$ cat config.mk
export PLATFORM = ihp-sg13g2
export DESIGN_NAME = spram_arbiter
export DESIGN_NICKNAME = d
export VERILOG_FILES = /design/src/rtl/spram_arbiter.sv
export SDC_FILE = /design/constraint.sdc
export NUM_CORES = 1
export LEC_CHECK = 0
export BUFFER_PORTS_ARGS = -buffer_cell sg13g2_buf_2
export CELL_PAD_IN_SITES_DETAIL_PLACEMENT = 0
export CELL_PAD_IN_SITES_GLOBAL_PLACEMENT = 1
export CORE_MARGIN = 17
export CORE_UTILIZATION = 34
export DETAILED_ROUTE_END_ITERATION = 8
export HOLD_SLACK_MARGIN = 0.03
export PLACE_DENSITY_LB_ADDON = 0.12
export SLEW_MARGIN = 25
export SYNTH_ARGS = -nofsm -noshare
export SYNTH_HDL_FRONTEND = slang
export SYNTH_SLANG_ARGS = --single-unit
$ cat constraint.sdc
create_clock -name clock -period 0.8 [get_ports clock]
set_input_delay 0.12 -clock clock [delete_from_list [all_inputs] [get_ports clock]]
set_output_delay 0.12 -clock clock [all_outputs]
set_load 0.1 [all_outputs]
$ cat src/rtl/spram_arbiter.sv
// Two-port arbiter/sequencer for one 16K x 16 SPRAM; reads return on the owning port 3 cycles after accept.
// Combinational grant, one request per cycle, no stalls; responses cannot be backpressured.
`timescale 1ns/1ps
module spram_arbiter #(
  parameter bit ROUND_ROBIN = 1'b1
) (
  input  logic        clock,
  input  logic        reset_n,
  input  logic        req0_valid,
  output logic        req0_ready,
  input  logic        req0_write,
  input  logic [13:0] req0_address,
  input  logic [15:0] req0_wdata,
  input  logic [3:0]  req0_mask,
  output logic        rsp0_valid,
  output logic [15:0] rsp0_rdata,
  input  logic        req1_valid,
  output logic        req1_ready,
  input  logic        req1_write,
  input  logic [13:0] req1_address,
  input  logic [15:0] req1_wdata,
  input  logic [3:0]  req1_mask,
  output logic        rsp1_valid,
  output logic [15:0] rsp1_rdata,
  output logic        ram_chipselect,
  output logic        ram_wren,
  output logic [13:0] ram_address,
  output logic [15:0] ram_datain,
  output logic [3:0]  ram_maskwren,
  input  logic [15:0] ram_dataout
);

  logic        last_grant_q, last_grant_d;
  logic        gnt0, gnt1, accept;
  logic        sel_write;
  logic [13:0] sel_address;
  logic [15:0] sel_wdata;
  logic [3:0]  sel_mask;

  logic        cs_q, cs_d;
  logic        wren_q, wren_d;
  logic [13:0] addr_q, addr_d;
  logic [15:0] din_q, din_d;
  logic [3:0]  mask_q, mask_d;

  // Tag pipeline: {is_read, port}; S1 aligns with the SPRAM pins, S2 with ram_dataout.
  logic        s1_rd_q, s1_rd_d, s1_port_q, s1_port_d;
  logic        s2_rd_q, s2_port_q;

  logic        rsp0_vld_q, rsp0_vld_d, rsp1_vld_q, rsp1_vld_d;
  logic [15:0] rsp0_dat_q, rsp0_dat_d, rsp1_dat_q, rsp1_dat_d;

  // last_grant_q == 1 means port 1 won last, so port 0 takes the next contention.
  assign gnt0   = req0_valid & (~req1_valid | (ROUND_ROBIN == 1'b0) | last_grant_q);
  assign gnt1   = req1_valid & ~gnt0;
  assign accept = gnt0 | gnt1;

  assign req0_ready = gnt0;
  assign req1_ready = gnt1;

  assign sel_write   = gnt1 ? req1_write   : req0_write;
  assign sel_address = gnt1 ? req1_address : req0_address;
  assign sel_wdata   = gnt1 ? req1_wdata   : req0_wdata;
  assign sel_mask    = gnt1 ? req1_mask    : req0_mask;

  always_comb begin
    last_grant_d = last_grant_q;
    cs_d         = 1'b0;
    wren_d       = 1'b0;
    mask_d       = 4'b0000;
    addr_d       = addr_q;
    din_d        = din_q;
    s1_rd_d      = 1'b0;
    s1_port_d    = s1_port_q;
    if (accept) begin
      last_grant_d = gnt1;
      cs_d         = 1'b1;
      wren_d       = sel_write;
      mask_d       = sel_write ? sel_mask : 4'b0000;
      addr_d       = sel_address;
      din_d        = sel_wdata;
      s1_rd_d      = ~sel_write;
      s1_port_d    = gnt1;
    end
  end

  always_comb begin
    rsp0_vld_d = s2_rd_q & ~s2_port_q;
    rsp1_vld_d = s2_rd_q &  s2_port_q;
    rsp0_dat_d = rsp0_vld_d ? ram_dataout : rsp0_dat_q;
    rsp1_dat_d = rsp1_vld_d ? ram_dataout : rsp1_dat_q;
  end

  always_ff @(posedge clock or negedge reset_n) begin
    if (!reset_n) begin
      last_grant_q <= 1'b1;
      cs_q         <= 1'b0;
      wren_q       <= 1'b0;
      addr_q       <= 14'd0;
      din_q        <= 16'd0;
      mask_q       <= 4'd0;
      s1_rd_q      <= 1'b0;
      s1_port_q    <= 1'b0;
      s2_rd_q      <= 1'b0;
      s2_port_q    <= 1'b0;
      rsp0_vld_q   <= 1'b0;
      rsp1_vld_q   <= 1'b0;
      rsp0_dat_q   <= 16'd0;
      rsp1_dat_q   <= 16'd0;
    end else begin
      last_grant_q <= last_grant_d;
      cs_q         <= cs_d;
      wren_q       <= wren_d;
      addr_q       <= addr_d;
      din_q        <= din_d;
      mask_q       <= mask_d;
      s1_rd_q      <= s1_rd_d;
      s1_port_q    <= s1_port_d;
      s2_rd_q      <= s1_rd_q;
      s2_port_q    <= s1_port_q;
      rsp0_vld_q   <= rsp0_vld_d;
      rsp1_vld_q   <= rsp1_vld_d;
      rsp0_dat_q   <= rsp0_dat_d;
      rsp1_dat_q   <= rsp1_dat_d;
    end
  end

  assign ram_chipselect = cs_q;
  assign ram_wren       = wren_q;
  assign ram_address    = addr_q;
  assign ram_datain     = din_q;
  assign ram_maskwren   = mask_q;
  assign rsp0_valid     = rsp0_vld_q;
  assign rsp1_valid     = rsp1_vld_q;
  assign rsp0_rdata     = rsp0_dat_q;
  assign rsp1_rdata     = rsp1_dat_q;

endmodule
$ cat ihp-sg13g2_excerpts/config.mk
# Excerpt of ihp-sg13g2/config.mk
# The design's config.mk overrides what is set with ?=.
export DONT_USE_CELLS += \
sg13g2_lgcp_1 \
sg13g2_sighold \
sg13g2_slgcp_1 \
sg13g2_dfrbp_2
export CORE_MARGIN ?= 17.5
export PLACE_DENSITY ?= 0.65
export MIN_ROUTING_LAYER    ?= Metal2
export MAX_ROUTING_LAYER    ?= Metal5
$ cat ihp-sg13g2_excerpts/tech.lef
# Excerpt of ihp-sg13g2/lef/sg13g2_tech.lef
LAYER Metal1
  TYPE ROUTING ;
  DIRECTION HORIZONTAL ;
  PITCH 0.42 ;
  WIDTH 0.16 ;
END Metal1
LAYER Metal2
  TYPE ROUTING ;
  DIRECTION VERTICAL ;
  PITCH 0.48 ;
  WIDTH 0.20 ;
END Metal2
LAYER Metal3
  TYPE ROUTING ;
  DIRECTION HORIZONTAL ;
  PITCH 0.42 ;
  WIDTH 0.20 ;
END Metal3
LAYER Metal4
  TYPE ROUTING ;
  DIRECTION VERTICAL ;
  PITCH 0.48 ;
  WIDTH 0.20 ;
END Metal4
LAYER Metal5
  TYPE ROUTING ;
  DIRECTION HORIZONTAL ;
  PITCH 0.42 ;
  WIDTH 0.20 ;
END Metal5
# Excerpt of ihp-sg13g2/lef/sg13g2_stdcell.lef
SITE CoreSite
  CLASS CORE ;
  SIZE 0.48 BY 3.78 ;
END CoreSite
$ cat ihp-sg13g2_excerpts/setRC.tcl
# Excerpt of ihp-sg13g2/setRC.tcl
# Resistance in kohm and capacitance in pF, per um of wire. Final timing uses extracted values instead.
set_layer_rc -layer Metal2 -resistance 2.53519E-03 -capacitance 1.69121E-04
set_layer_rc -layer Metal3 -resistance 1.54329E-03 -capacitance 1.82832E-04
set_layer_rc -layer Metal4 -resistance 6.31424E-04 -capacitance 1.66454E-04
set_layer_rc -layer Metal5 -resistance 6.84051E-04 -capacitance 8.57431E-05
set_wire_rc -signal -resistance 2.07259E-03 -capacitance 1.73072E-04
set_wire_rc -clock -resistance 2.48603E-03 -capacitance 1.44812E-04
$ cat ihp-sg13g2_excerpts/cells.lib
/* Parts of the Liberty data used for synthesis and timing (excerpt, values as in the source). It
   holds, for a selection of cell families, the type with the most instances after synthesis of run
   1. Some cells of the worst setup path after layout of run 1 are included. Some of that path's
   arcs have their delay table, in full. Further tables are examples, with their first few index
   points only. Other cells, attributes and tables are omitted. */
/* ihp-sg13g2/lib/sg13g2_stdcell_typ_1p20V_25C.lib */
library (sg13g2_stdcell_typ_1p20V_25C) {
  delay_model : table_lookup;
  capacitive_load_unit (1,pf);
  leakage_power_unit : "1pW";
  time_unit : "1ns";
  voltage_unit : "1V";
  input_threshold_pct_fall : 50;
  input_threshold_pct_rise : 50;
  nom_temperature : 25;
  nom_voltage : 1.2;
  output_threshold_pct_fall : 50;
  output_threshold_pct_rise : 50;
  slew_lower_threshold_pct_fall : 20;
  slew_lower_threshold_pct_rise : 20;
  slew_upper_threshold_pct_fall : 80;
  slew_upper_threshold_pct_rise : 80;
  operating_conditions (sg13g2_stdcell_typ_1p20V_25C) {
    process : 1;
    temperature : 25;
    voltage : 1.2;
  }
  lu_table_template (TIMING_DELAY_7x7ds1) {
    variable_1 : input_net_transition;
    variable_2 : total_output_net_capacitance;
  }
  power_lut_template (passive_POWER_7x1ds1) {
    variable_1 : input_transition_time;
  }
  cell (sg13g2_and2_2) {
    area : 10.8864;
    pin (X) {
      direction : "output";
      function : "(A*B)";
      timing () {
        related_pin : "B";
        timing_sense : positive_unate;
        timing_type : combinational;
        cell_rise (TIMING_DELAY_7x7ds1) {
          index_1 ("0.0186, 0.0966, 0.174, 0.3294, 0.6408, 1.263, 2.5074");
          index_2 ("0.001, 0.0468, 0.078, 0.1296, 0.216, 0.36, 0.6");
          values ( \
            "0.0863817, 0.164218, 0.208246, 0.280281, 0.400073, 0.599395, 0.931629", \
            "0.119986, 0.198528, 0.24261, 0.314469, 0.434329, 0.633674, 0.965843", \
            "0.144608, 0.224905, 0.269037, 0.341002, 0.460875, 0.660283, 0.993076", \
            "0.181627, 0.265615, 0.309697, 0.381248, 0.500942, 0.700111, 1.03208", \
            "0.235511, 0.327055, 0.370792, 0.442369, 0.561368, 0.760781, 1.09274", \
            "0.307934, 0.414085, 0.460001, 0.531162, 0.650285, 0.849322, 1.18049", \
            "0.403586, 0.532255, 0.582371, 0.656539, 0.775702, 0.97391, 1.30546" \
          );
        }
      }
    }
    pin (A) {
      direction : "input";
      capacitance : 0.00253864;
      rise_capacitance : 0.00254264;
      fall_capacitance : 0.00253463;
    }
    pin (B) {
      direction : "input";
      capacitance : 0.00255322;
      rise_capacitance : 0.00261141;
      fall_capacitance : 0.00249503;
    }
  }
  cell (sg13g2_buf_8) {
    area : 23.5872;
    pin (X) {
      direction : "output";
      function : "A";
      timing () {
        related_pin : "A";
        timing_sense : positive_unate;
        timing_type : combinational;
        cell_fall (TIMING_DELAY_7x7ds1) {
          index_1 ("0.0186, 0.0966, 0.174, 0.3294, 0.6408, 1.263, 2.5074");
          index_2 ("0.001, 0.1872, 0.312, 0.5184, 0.864, 1.44, 2.4");
          values ( \
            "0.0630408, 0.128584, 0.164302, 0.222447, 0.319423, 0.480942, 0.749679", \
            "0.100198, 0.166951, 0.202729, 0.260967, 0.357986, 0.519298, 0.787991", \
            "0.124937, 0.193854, 0.229647, 0.287936, 0.384826, 0.546217, 0.814808", \
            "0.160674, 0.234479, 0.270332, 0.328381, 0.425315, 0.58644, 0.855168", \
            "0.209615, 0.292884, 0.329405, 0.386781, 0.483137, 0.643491, 0.912004", \
            "0.270826, 0.368124, 0.405768, 0.465241, 0.5607, 0.720198, 0.98756", \
            "0.347584, 0.465706, 0.509064, 0.569767, 0.666411, 0.82741, 1.09411" \
          );
        }
      }
    }
    pin (A) {
      direction : "input";
      capacitance : 0.00856578;
      rise_capacitance : 0.00870885;
      fall_capacitance : 0.00842272;
    }
  }
  cell (sg13g2_dfrbpq_1) {
    area : 48.9888;
    cell_leakage_power : 510.516;
    pin (Q) {
      direction : "output";
      function : "IQ";
    }
    pin (CLK) {
      direction : "input";
      capacitance : 0.00276968;
      rise_capacitance : 0.00296935;
      fall_capacitance : 0.00253673;
      internal_power () {
        rise_power (passive_POWER_7x1ds1) {
          index_1 ("0.0186, 0.0966");
          values ( \
            "0.0110468, 0.0106605" \
          );
        }
      }
    }
    pin (D) {
      direction : "input";
      capacitance : 0.00141962;
      rise_capacitance : 0.00140953;
      fall_capacitance : 0.00142972;
    }
    pin (RESET_B) {
      direction : "input";
      capacitance : 0.00508666;
      rise_capacitance : 0.00509659;
      fall_capacitance : 0.00507838;
    }
    ff (IQ,IQN) {
      clear : "RESET_B'";
      clocked_on : "CLK";
      next_state : "D";
    }
  }
  cell (sg13g2_inv_1) {
    area : 5.4432;
    cell_leakage_power : 63.0032;
    pin (Y) {
      direction : "output";
      function : "!(A)";
    }
    pin (A) {
      direction : "input";
      capacitance : 0.00286745;
      rise_capacitance : 0.0029192;
      fall_capacitance : 0.00281571;
    }
  }
  cell (sg13g2_mux2_1) {
    area : 18.144;
    cell_leakage_power : 246.339;
    pin (X) {
      direction : "output";
      function : "(!S*A0)+(S*A1)";
    }
    pin (A0) {
      direction : "input";
      capacitance : 0.00278055;
      rise_capacitance : 0.00282301;
      fall_capacitance : 0.00273808;
    }
    pin (A1) {
      direction : "input";
      capacitance : 0.00288461;
      rise_capacitance : 0.0029269;
      fall_capacitance : 0.00284232;
    }
    pin (S) {
      direction : "input";
      capacitance : 0.00505031;
      rise_capacitance : 0.00509659;
      fall_capacitance : 0.00500403;
    }
  }
  cell (sg13g2_nand2_2) {
    area : 10.8864;
    pin (Y) {
      direction : "output";
      function : "!(A*B)";
      timing () {
        related_pin : "A";
        timing_sense : negative_unate;
        timing_type : combinational;
        cell_rise (TIMING_DELAY_7x7ds1) {
          index_1 ("0.0186, 0.0966, 0.174, 0.3294, 0.6408, 1.263, 2.5074");
          index_2 ("0.001, 0.0468, 0.078, 0.1296, 0.216, 0.36, 0.6");
          values ( \
            "0.0204448, 0.0866931, 0.130066, 0.201709, 0.321519, 0.521535, 0.854174", \
            "0.0389719, 0.129352, 0.17423, 0.246253, 0.366263, 0.566894, 0.898911", \
            "0.0479238, 0.162963, 0.213153, 0.287989, 0.408361, 0.608127, 0.94122", \
            "0.0586559, 0.215349, 0.278572, 0.365618, 0.493871, 0.696396, 1.0294", \
            "0.0700427, 0.290943, 0.376267, 0.490198, 0.644725, 0.866484, 1.20814", \
            "0.0791267, 0.387389, 0.510154, 0.665455, 0.870482, 1.14542, 1.53377", \
            "0.0791996, 0.503868, 0.678895, 0.90381, 1.19155, 1.56492, 2.05927" \
          );
        }
      }
    }
    pin (A) {
      direction : "input";
      capacitance : 0.00559162;
      rise_capacitance : 0.00568422;
      fall_capacitance : 0.00549903;
    }
    pin (B) {
      direction : "input";
      capacitance : 0.00571313;
      rise_capacitance : 0.00595231;
      fall_capacitance : 0.00547395;
    }
  }
  cell (sg13g2_o21ai_1) {
    area : 9.072;
    cell_leakage_power : 126.64;
    pin (Y) {
      direction : "output";
      function : "!((A1+A2)*B1)";
    }
    pin (A1) {
      direction : "input";
      capacitance : 0.00337155;
      rise_capacitance : 0.00346418;
      fall_capacitance : 0.00327892;
    }
    pin (A2) {
      direction : "input";
      capacitance : 0.0033406;
      rise_capacitance : 0.00352754;
      fall_capacitance : 0.00315366;
    }
    pin (B1) {
      direction : "input";
      capacitance : 0.00320963;
      rise_capacitance : 0.00329962;
      fall_capacitance : 0.00311964;
    }
  }
}
---- Use of the excerpt's cells after synthesis of run 1 ----
instances and area
  cell type                      count  area of all instances (um^2)
  dfrbpq_1                       75     3674.2
  o21ai_1                        35     317.5
  inv_1                          34     185.1
  mux2_1                         32     580.6
  buf_8                          4      94.3
  types not in the excerpt (18)  130    1315.3
  all cells                      310    6167.0

---- Slew, load and delay along the final worst setup path of run 1 ----
With extracted wires. A load is pins plus wire; the timer also models wire resistance, so a delay can differ from the table's value at that load.
start of the path
  kind .................................... reg2out
  clock arrival at the launching flip-flop .. 0.3284 ns
arcs
  cell type  pins      transitions   input wire delay (ns)  slew at the input (ns)  fanout  output load (pF)  arc delay (ns)
  dfrbpq_2   CLK -> Q  rise -> fall  0.0000                 0.0320                  3       0.0206            0.1998
  buf_8      A -> X    fall -> fall  0.0002                 0.0441                  2       0.0097            0.0783
  nand2_2    A -> Y    fall -> rise  0.0001                 0.0202                  2       0.0065            0.0288
  and2_2     B -> X    rise -> rise  0.0000                 0.0415                  2       0.0243            0.1356
  buf_16     A -> X    rise -> rise  0.0006                 0.0670                  1       0.1091            0.0995
at the end point
  data arrival time ....................... 0.8742 ns
  data required time ...................... 0.6800 ns
  path slack .............................. -0.1942 ns

==> results.ini, run 1 <==
[run_status]
outcome=finished with violations
violations=max-fanout violations, negative setup slack

[route]
postRouteAntennaNets=0
wl_metal2_mm=10.7
dr_wl_metal3_mm=7.40
top_layer=Metal4
via_per_inst=5.15
drt_wl_total_mm=18.2
dr.pass1.iters=6
metal4_length_um=129
routedWlPerCell_um=29.1
route.vias.total=3218
drt_iter0_markers=180
drc=0

[logic_synthesis]
synthCells=310
synth-seq-cells=75
synthMuxAreaShare_pct=9.41
synth_comb_area_leader=compound AO/OA/AOI/OAI gates
synth_nets=400
synth_warnings=1
synth_xor_area_share_pct=0
syn_area_um2=6170
ys_seq_area_share_pct=59.6
avgSynthCellArea_um2=19.9
yosys.area_share.simple_pct=10.4
yosysUniqueCellTypes=23
synth_compound_gate_area_share_pct=13.3

[die]
num_tap_cells=0
num_io_pins=162
start_util_pct=34.7
die_area_um2=28500
die_h_um=169
core_area_um2=17800
num_rows=35
dieWidth_um=169

[setup_path]
crit_required_ns=0.68
critPathMaxFanout=3
start_kind=register
critPathArrivalTime_ns=0.87
path_class=reg2out
endpoint_kind=primary output

[global_routing]
grt_overflow_total=0
grt_pass1_wl_mm=25.6
grt_pass1_vias=3606
antenna_found_initial=0
track_usage_pct=8.08
grt_max_degree=17

[finish]
nets=702
design_area_um2=11700
fin_util_pct=65.6
antenna_cells=0
synthToLayoutAreaGrowth_pct=89.0
drive_gt1_share_pct=45.8
fin_cells=625

[flow_run]
drv_cap=0

[cts]
cts_buffers=17
worstSkewPairLatency_ns=0.33
cts_tree=done
clock-sinks=75
h-tree-depth=4
cts.path.max_buffers=2
clk_pin_slew_ns=0.03
clockRootBuffer=buf_4

[sta]
skew_ns=0.00349
timing.fmax_ghz=1.01
setup-violations-final=31
tightest_slew_ns=0.231
rsz0062_at_grt=true
slew_viol_final=0
max-slew-margin-rel_pct=90.8
drv_fanout=1
finalCritPeriodShare_pct=124
finalCriticalPeriod_ns=0.994
hold_viol_final=0
timing.final.ws_setup_ns=-0.194

[placement]
post_dp_cell_area_um2=7970
place.gp.congestion=0.561
placedCellCount=501
portBuffers=161
dp_hpwl_mm=12.2

[pwr]
p_per_area_nw_per_um2=1300
vdd_drop_max_mv=14.3
p_leak_uw=0.535

[worst_hold_path]
hp-class=in2reg

[cells by family (layout without fill, tap and decap cells)]
group,after synthesis,after routing
AO/OA/AOI/OAI,71,71
buffers and inverters,56,371
flip-flops,75,75
multiplexers,32,32
AND/OR/NAND/NOR,76,76
[where the power goes]
part / internal, µW / switching (µW)
Combinational: 2800 / 3140
Sequential: 6030 / 489
Clock: 1660 / 1070
[cell usage in the layout, fill, tap and decap left out]
master,instances
nand2b_2,1
mux2_1,32
nand2b_1,31
buf_2,105
buf_8,66
buf_16,36
and3_1,1
nor2_2,1
and2_2,1
a221oi_1,30
buf_4,7
nor2_1,30
o21ai_1,35
dlygate4sd3_1,55
nand2_2,2
dfrbpq_1,9
a21o_1,1
or2_1,1
a22oi_1,4
inv_1,39
dfrbpq_2,66
nor2b_2,1
nand3_1,6
nand2_1,1
buf_1,63
a21oi_1,1
[cell type report]
cell class	instances	area (µm²)
fillers	810	6120
clock inverters	5	27.2
repair buffers	305	5130
multi-input cells	179	2050
inverters	34	185
flip-flops and latches	75	3790
clock buffers	27	464
[final timing paths]
path,startpoint,end,slack [ns],cells after the start
setup / recovery,last_grant_q,req0_ready,-0.19,4
hold / removal,req0_wdata[0],ram_datain[0],0.06,4
setup reg to reg,last_grant_q,ram_maskwren[0],-0.08,7
hold reg to reg,s1_rd_q,s2_rd_q,0.20,0
max in group asynchronous,reset_n,rsp0_rdata[13],0.41,3
min in group asynchronous,reset_n,ram_maskwren[2],0.08,2
[synthesized netlist by cell type]
master	number	area share (%)
mux2_1	32	9.4
and2_1	1	0.15
nand2b_1	31	4.6
nor2_1	30	3.5
dfrbpq_1	75	60
buf_8	4	1.5
and3_1	1	0.21
buf_1	8	0.94
or2_1	1	0.15
dlygate4sd1_1	2	0.47
buf_4	2	0.47
nor2_2	1	0.18
buf_2	6	0.88
a22oi_1	4	0.70
a21o_1	1	0.21
nand2b_2	1	0.24
a221oi_1	30	7.1
nor2b_2	1	0.21
a21oi_1	1	0.15
o21ai_1	35	5.1
inv_1	34	3.0
nand2_1	3	0.35
nand3_1	6	0.88
[sequential cells by signal, indices dropped and copies added, names as in the netlist]
| signal | flops |
|---|---|
| s1_rd_q | 1 |
| s1_port_q | 1 |
| ram_chipselect | 1 |
| s2_port_q | 1 |
| rsp0_valid | 1 |
| rsp1_rdata | 16 |
| ram_datain | 16 |
| ram_address | 14 |
| last_grant_q | 1 |
| s2_rd_q | 1 |
| ram_wren | 1 |
| rsp1_valid | 1 |
| rsp0_rdata | 16 |
| ram_maskwren | 4 |
[routing by layer]
metal   global-route usage (%)  vias up
Metal5                       0        -
Metal1                       -     1751
Metal2                    20.9     1441
Metal4                       0        0
Metal3                    12.4       26
[stage by stage]
step           setup slack, ns  power [µW]  hold WS (ns)  TNS, ns
2_1_floorplan          -0.0578        9090         0.184   -0.779
3_3_place_gp           -0.0499       10100         0.194   -0.848
3_5_place_dp           -0.0852       10100         0.195    -1.64
4_1_cts                 -0.206       14100        0.0479    -1.12
5_1_grt                 -0.258       15700        0.0471    -3.81
6_report                -0.194       15200        0.0598    -1.79
[repair_timing]
| item | CTS | global route |
|---|---|---|
| setup buffers | 6 | 31 |
| pin swaps | 4 | 4 |
| hold buffers | 55 | 0 |
| hold endpoints to repair | 67 | 0 |
| gates resized for setup | 166 | 99 |
| endpoints found under the setup margin | 87 | 103 |
[worst max-delay path: stages (launching register included)]
cell and delay, ns:
dfrbpq_2 0.20, buf_8 0.08, nand2_2 0.03, and2_2 0.14
buf_16 0.10
Note: power is estimated with default switching activity, not from simulation.
==> inputs of run 2 (changes only) <==
--- a/config.mk
+++ b/config.mk
@@ -8,8 +8,9 @@
 export BUFFER_PORTS_ARGS = -buffer_cell sg13g2_buf_2
 export CELL_PAD_IN_SITES_DETAIL_PLACEMENT = 0
 export CELL_PAD_IN_SITES_GLOBAL_PLACEMENT = 1
+export CORE_ASPECT_RATIO = 1.25
 export CORE_MARGIN = 17
-export CORE_UTILIZATION = 34
+export CORE_UTILIZATION = 24
 export DETAILED_ROUTE_END_ITERATION = 8
 export HOLD_SLACK_MARGIN = 0.03
 export PLACE_DENSITY_LB_ADDON = 0.12
==> run 2 against run 1 <==
Clock skew is 0.0011 ns higher. Global-route usage is 1.8 points lower. The flow still finishes with violations (max-fanout violations, negative setup slack). Register-to-register slack hardly changed. Clock power is 65% higher. Critical path type unchanged. Core utilization is 21 points lower. Combinational power is 13% lower. Fmax is 7.8% higher. Clock-buffer cell count stayed put. Die area is 33% higher. First-iteration DRC count is 43% lower.
==> results.ini, run 2 (synthesis results as in run 1) <==
[route]
drt_iter0_markers=103
routedWlPerCell_um=28.4
via_per_inst=5.33
route.vias.total=3247
dr_wl_metal3_mm=8.69
metal4_length_um=126
drt_wl_total_mm=17.3
postRouteAntennaNets=0
wl_metal2_mm=8.50
drc=0
dr.pass1.iters=4

[setup_path]
endpoint_kind=primary output
cp_cell_sequence=nor2b_2 -> nor2_2 -> buf_8 -> buf_16
critPathMaxStageDelay_ns=0.20
critPathArrivalTime_ns=0.80
crit_required_ns=0.68
path_class=reg2out
r2r_start=last_grant_q
critPathMaxFanout=4
start_kind=register
crit_path_start=last_grant_q
worst_path_max_delay_cell=dfrbpq_2

[sta]
drv_fanout=1
setup-violations-final=28
rsz0062_at_grt=true
finalCriticalPeriod_ns=0.922
timing.fmax_ghz=1.08
max-slew-margin-rel_pct=93.0
timing.final.ws_setup_ns=-0.122
finalCritPeriodShare_pct=115
skew_ns=0.00462
slew_viol_final=0
tightest_slew_ns=0.175
hold_viol_final=0

[finish]
design_area_um2=11200
drive_gt1_share_pct=38.3
layout_commonest_cell=buf_2
seq_area_um2=3680
nets=686
fin_util_pct=44.9
fin_cells=609
synthToLayoutAreaGrowth_pct=81.1
num-fill-cells=1442
final_cell_mix=107 x buf_2, 88 x buf_8, 72 x dfrbpq_1
multi_input_area_um2=2040
antenna_cells=0

[global_routing]
grt_max_degree=17
antenna_found_initial=0
grt_pass1_wl_mm=26.5
track_usage_pct=6.31
grt_pass1_vias=3833
grt_overflow_total=0

[pwr]
p_leak_uw=0.987
p_per_area_nw_per_um2=1430
power_uw=15900
vdd_drop_max_mv=45.8

[run_status]
outcome=finished with violations
violations=max-fanout violations, negative setup slack

[die]
die_h_um=213
dieWidth_um=177
num_io_pins=162
num_rows=46
die_area_um2=37800
core_area_um2=24900
num_tap_cells=0
start_util_pct=24.8

[cts]
clk_pin_slew_ns=0.03
cts.path.max_buffers=2
clock-sinks=75
cts_buffers=17
worstSkewPairLatency_ns=0.29
clockRootBuffer=buf_8
cts_tree=done
h-tree-depth=4

[worst_hold_path]
hp-class=in2reg
min_from=req0_write

[placement]
post_dp_cell_area_um2=8300
portBuffers=161
placedCellCount=515
dp_hpwl_mm=13.5
post-place-ws_ns=-0.147
place.gp.congestion=0.573

[flow_run]
drv_cap=0

==> run 2: cell types whose count changed in the layout (fill, tap and decap cells not counted), moves of 5 or more <==
cell,change
buf_4,+5
buf_1,-28
buf_8,+22
dfrbpq_1,+63
buf_16,-17
dfrbpq_2,-63
==> run 2: power by group <==
part           total, µW  switching [µW]  internal [µW]
clock               4500            1350           3150
combinational       5180            3040           2140
sequential          6250             366           5880
total              15900            4760          11200
==> run 2: through the flow <==
stage                     TNS [ns]  hold WS, ns
final                        -1.48       0.0477
after global routing         -3.50       0.0363
after CTS                    -2.32       0.0318
after detailed placement     -2.21        0.184
after global placement      -0.714        0.184
after floorplan             -0.779        0.184
==> run 2: final timing paths <==
check | end | slack [ns] | cells after the start
worst max-delay path | req1_ready | -0.12 | 4
worst min-delay path | s1_rd_q | 0.05 | 3
worst max register to register | ram_datain[8] | -0.08 | 6
worst min register to register | s2_rd_q | 0.19 | 0
max in group asynchronous | ram_address[4] | 0.41 | 3
min in group asynchronous | rsp1_rdata[2] | 0.14 | 1
==> run 2: layout make-up <==
cell class                      instances  area share (%)
Timing Repair Buffer                  289            39.5
Sequential cell                        75            32.9
Multi-Input combinational cell        179            18.3
Clock buffer                           27            7.36
Inverter                               34            1.66
Clock inverter                          5           0.244
==> run 2: routing by layer <==
metal / up-vias / track usage, % / share of wire [%]
Metal1: 1729 / - / -
Metal2: 1496 / 14.0 / 49
Metal3: 22 / 11.5 / 50
Metal4: 0 / 0 / 0.73
Metal5: - / 0 / 0
==> run 2: worst max-delay path: cells and delay by family (launching register included) <==
family	cells	cell delay, ns
buffers and inverters	2	0.18
and+or+nand+nor	2	0.12
DFF	1	0.20
==> run 2: timing repair <==
action / in CTS / in global routing
hold buffers: 55 / 0
endpoints found under the setup margin: 91 / 72
gates resized for setup: 111 / 42
gates cloned: 0 / 0
pin swaps: 4 / 7
endpoints found under the hold margin: 66 / 0
setup buffers: 5 / 4
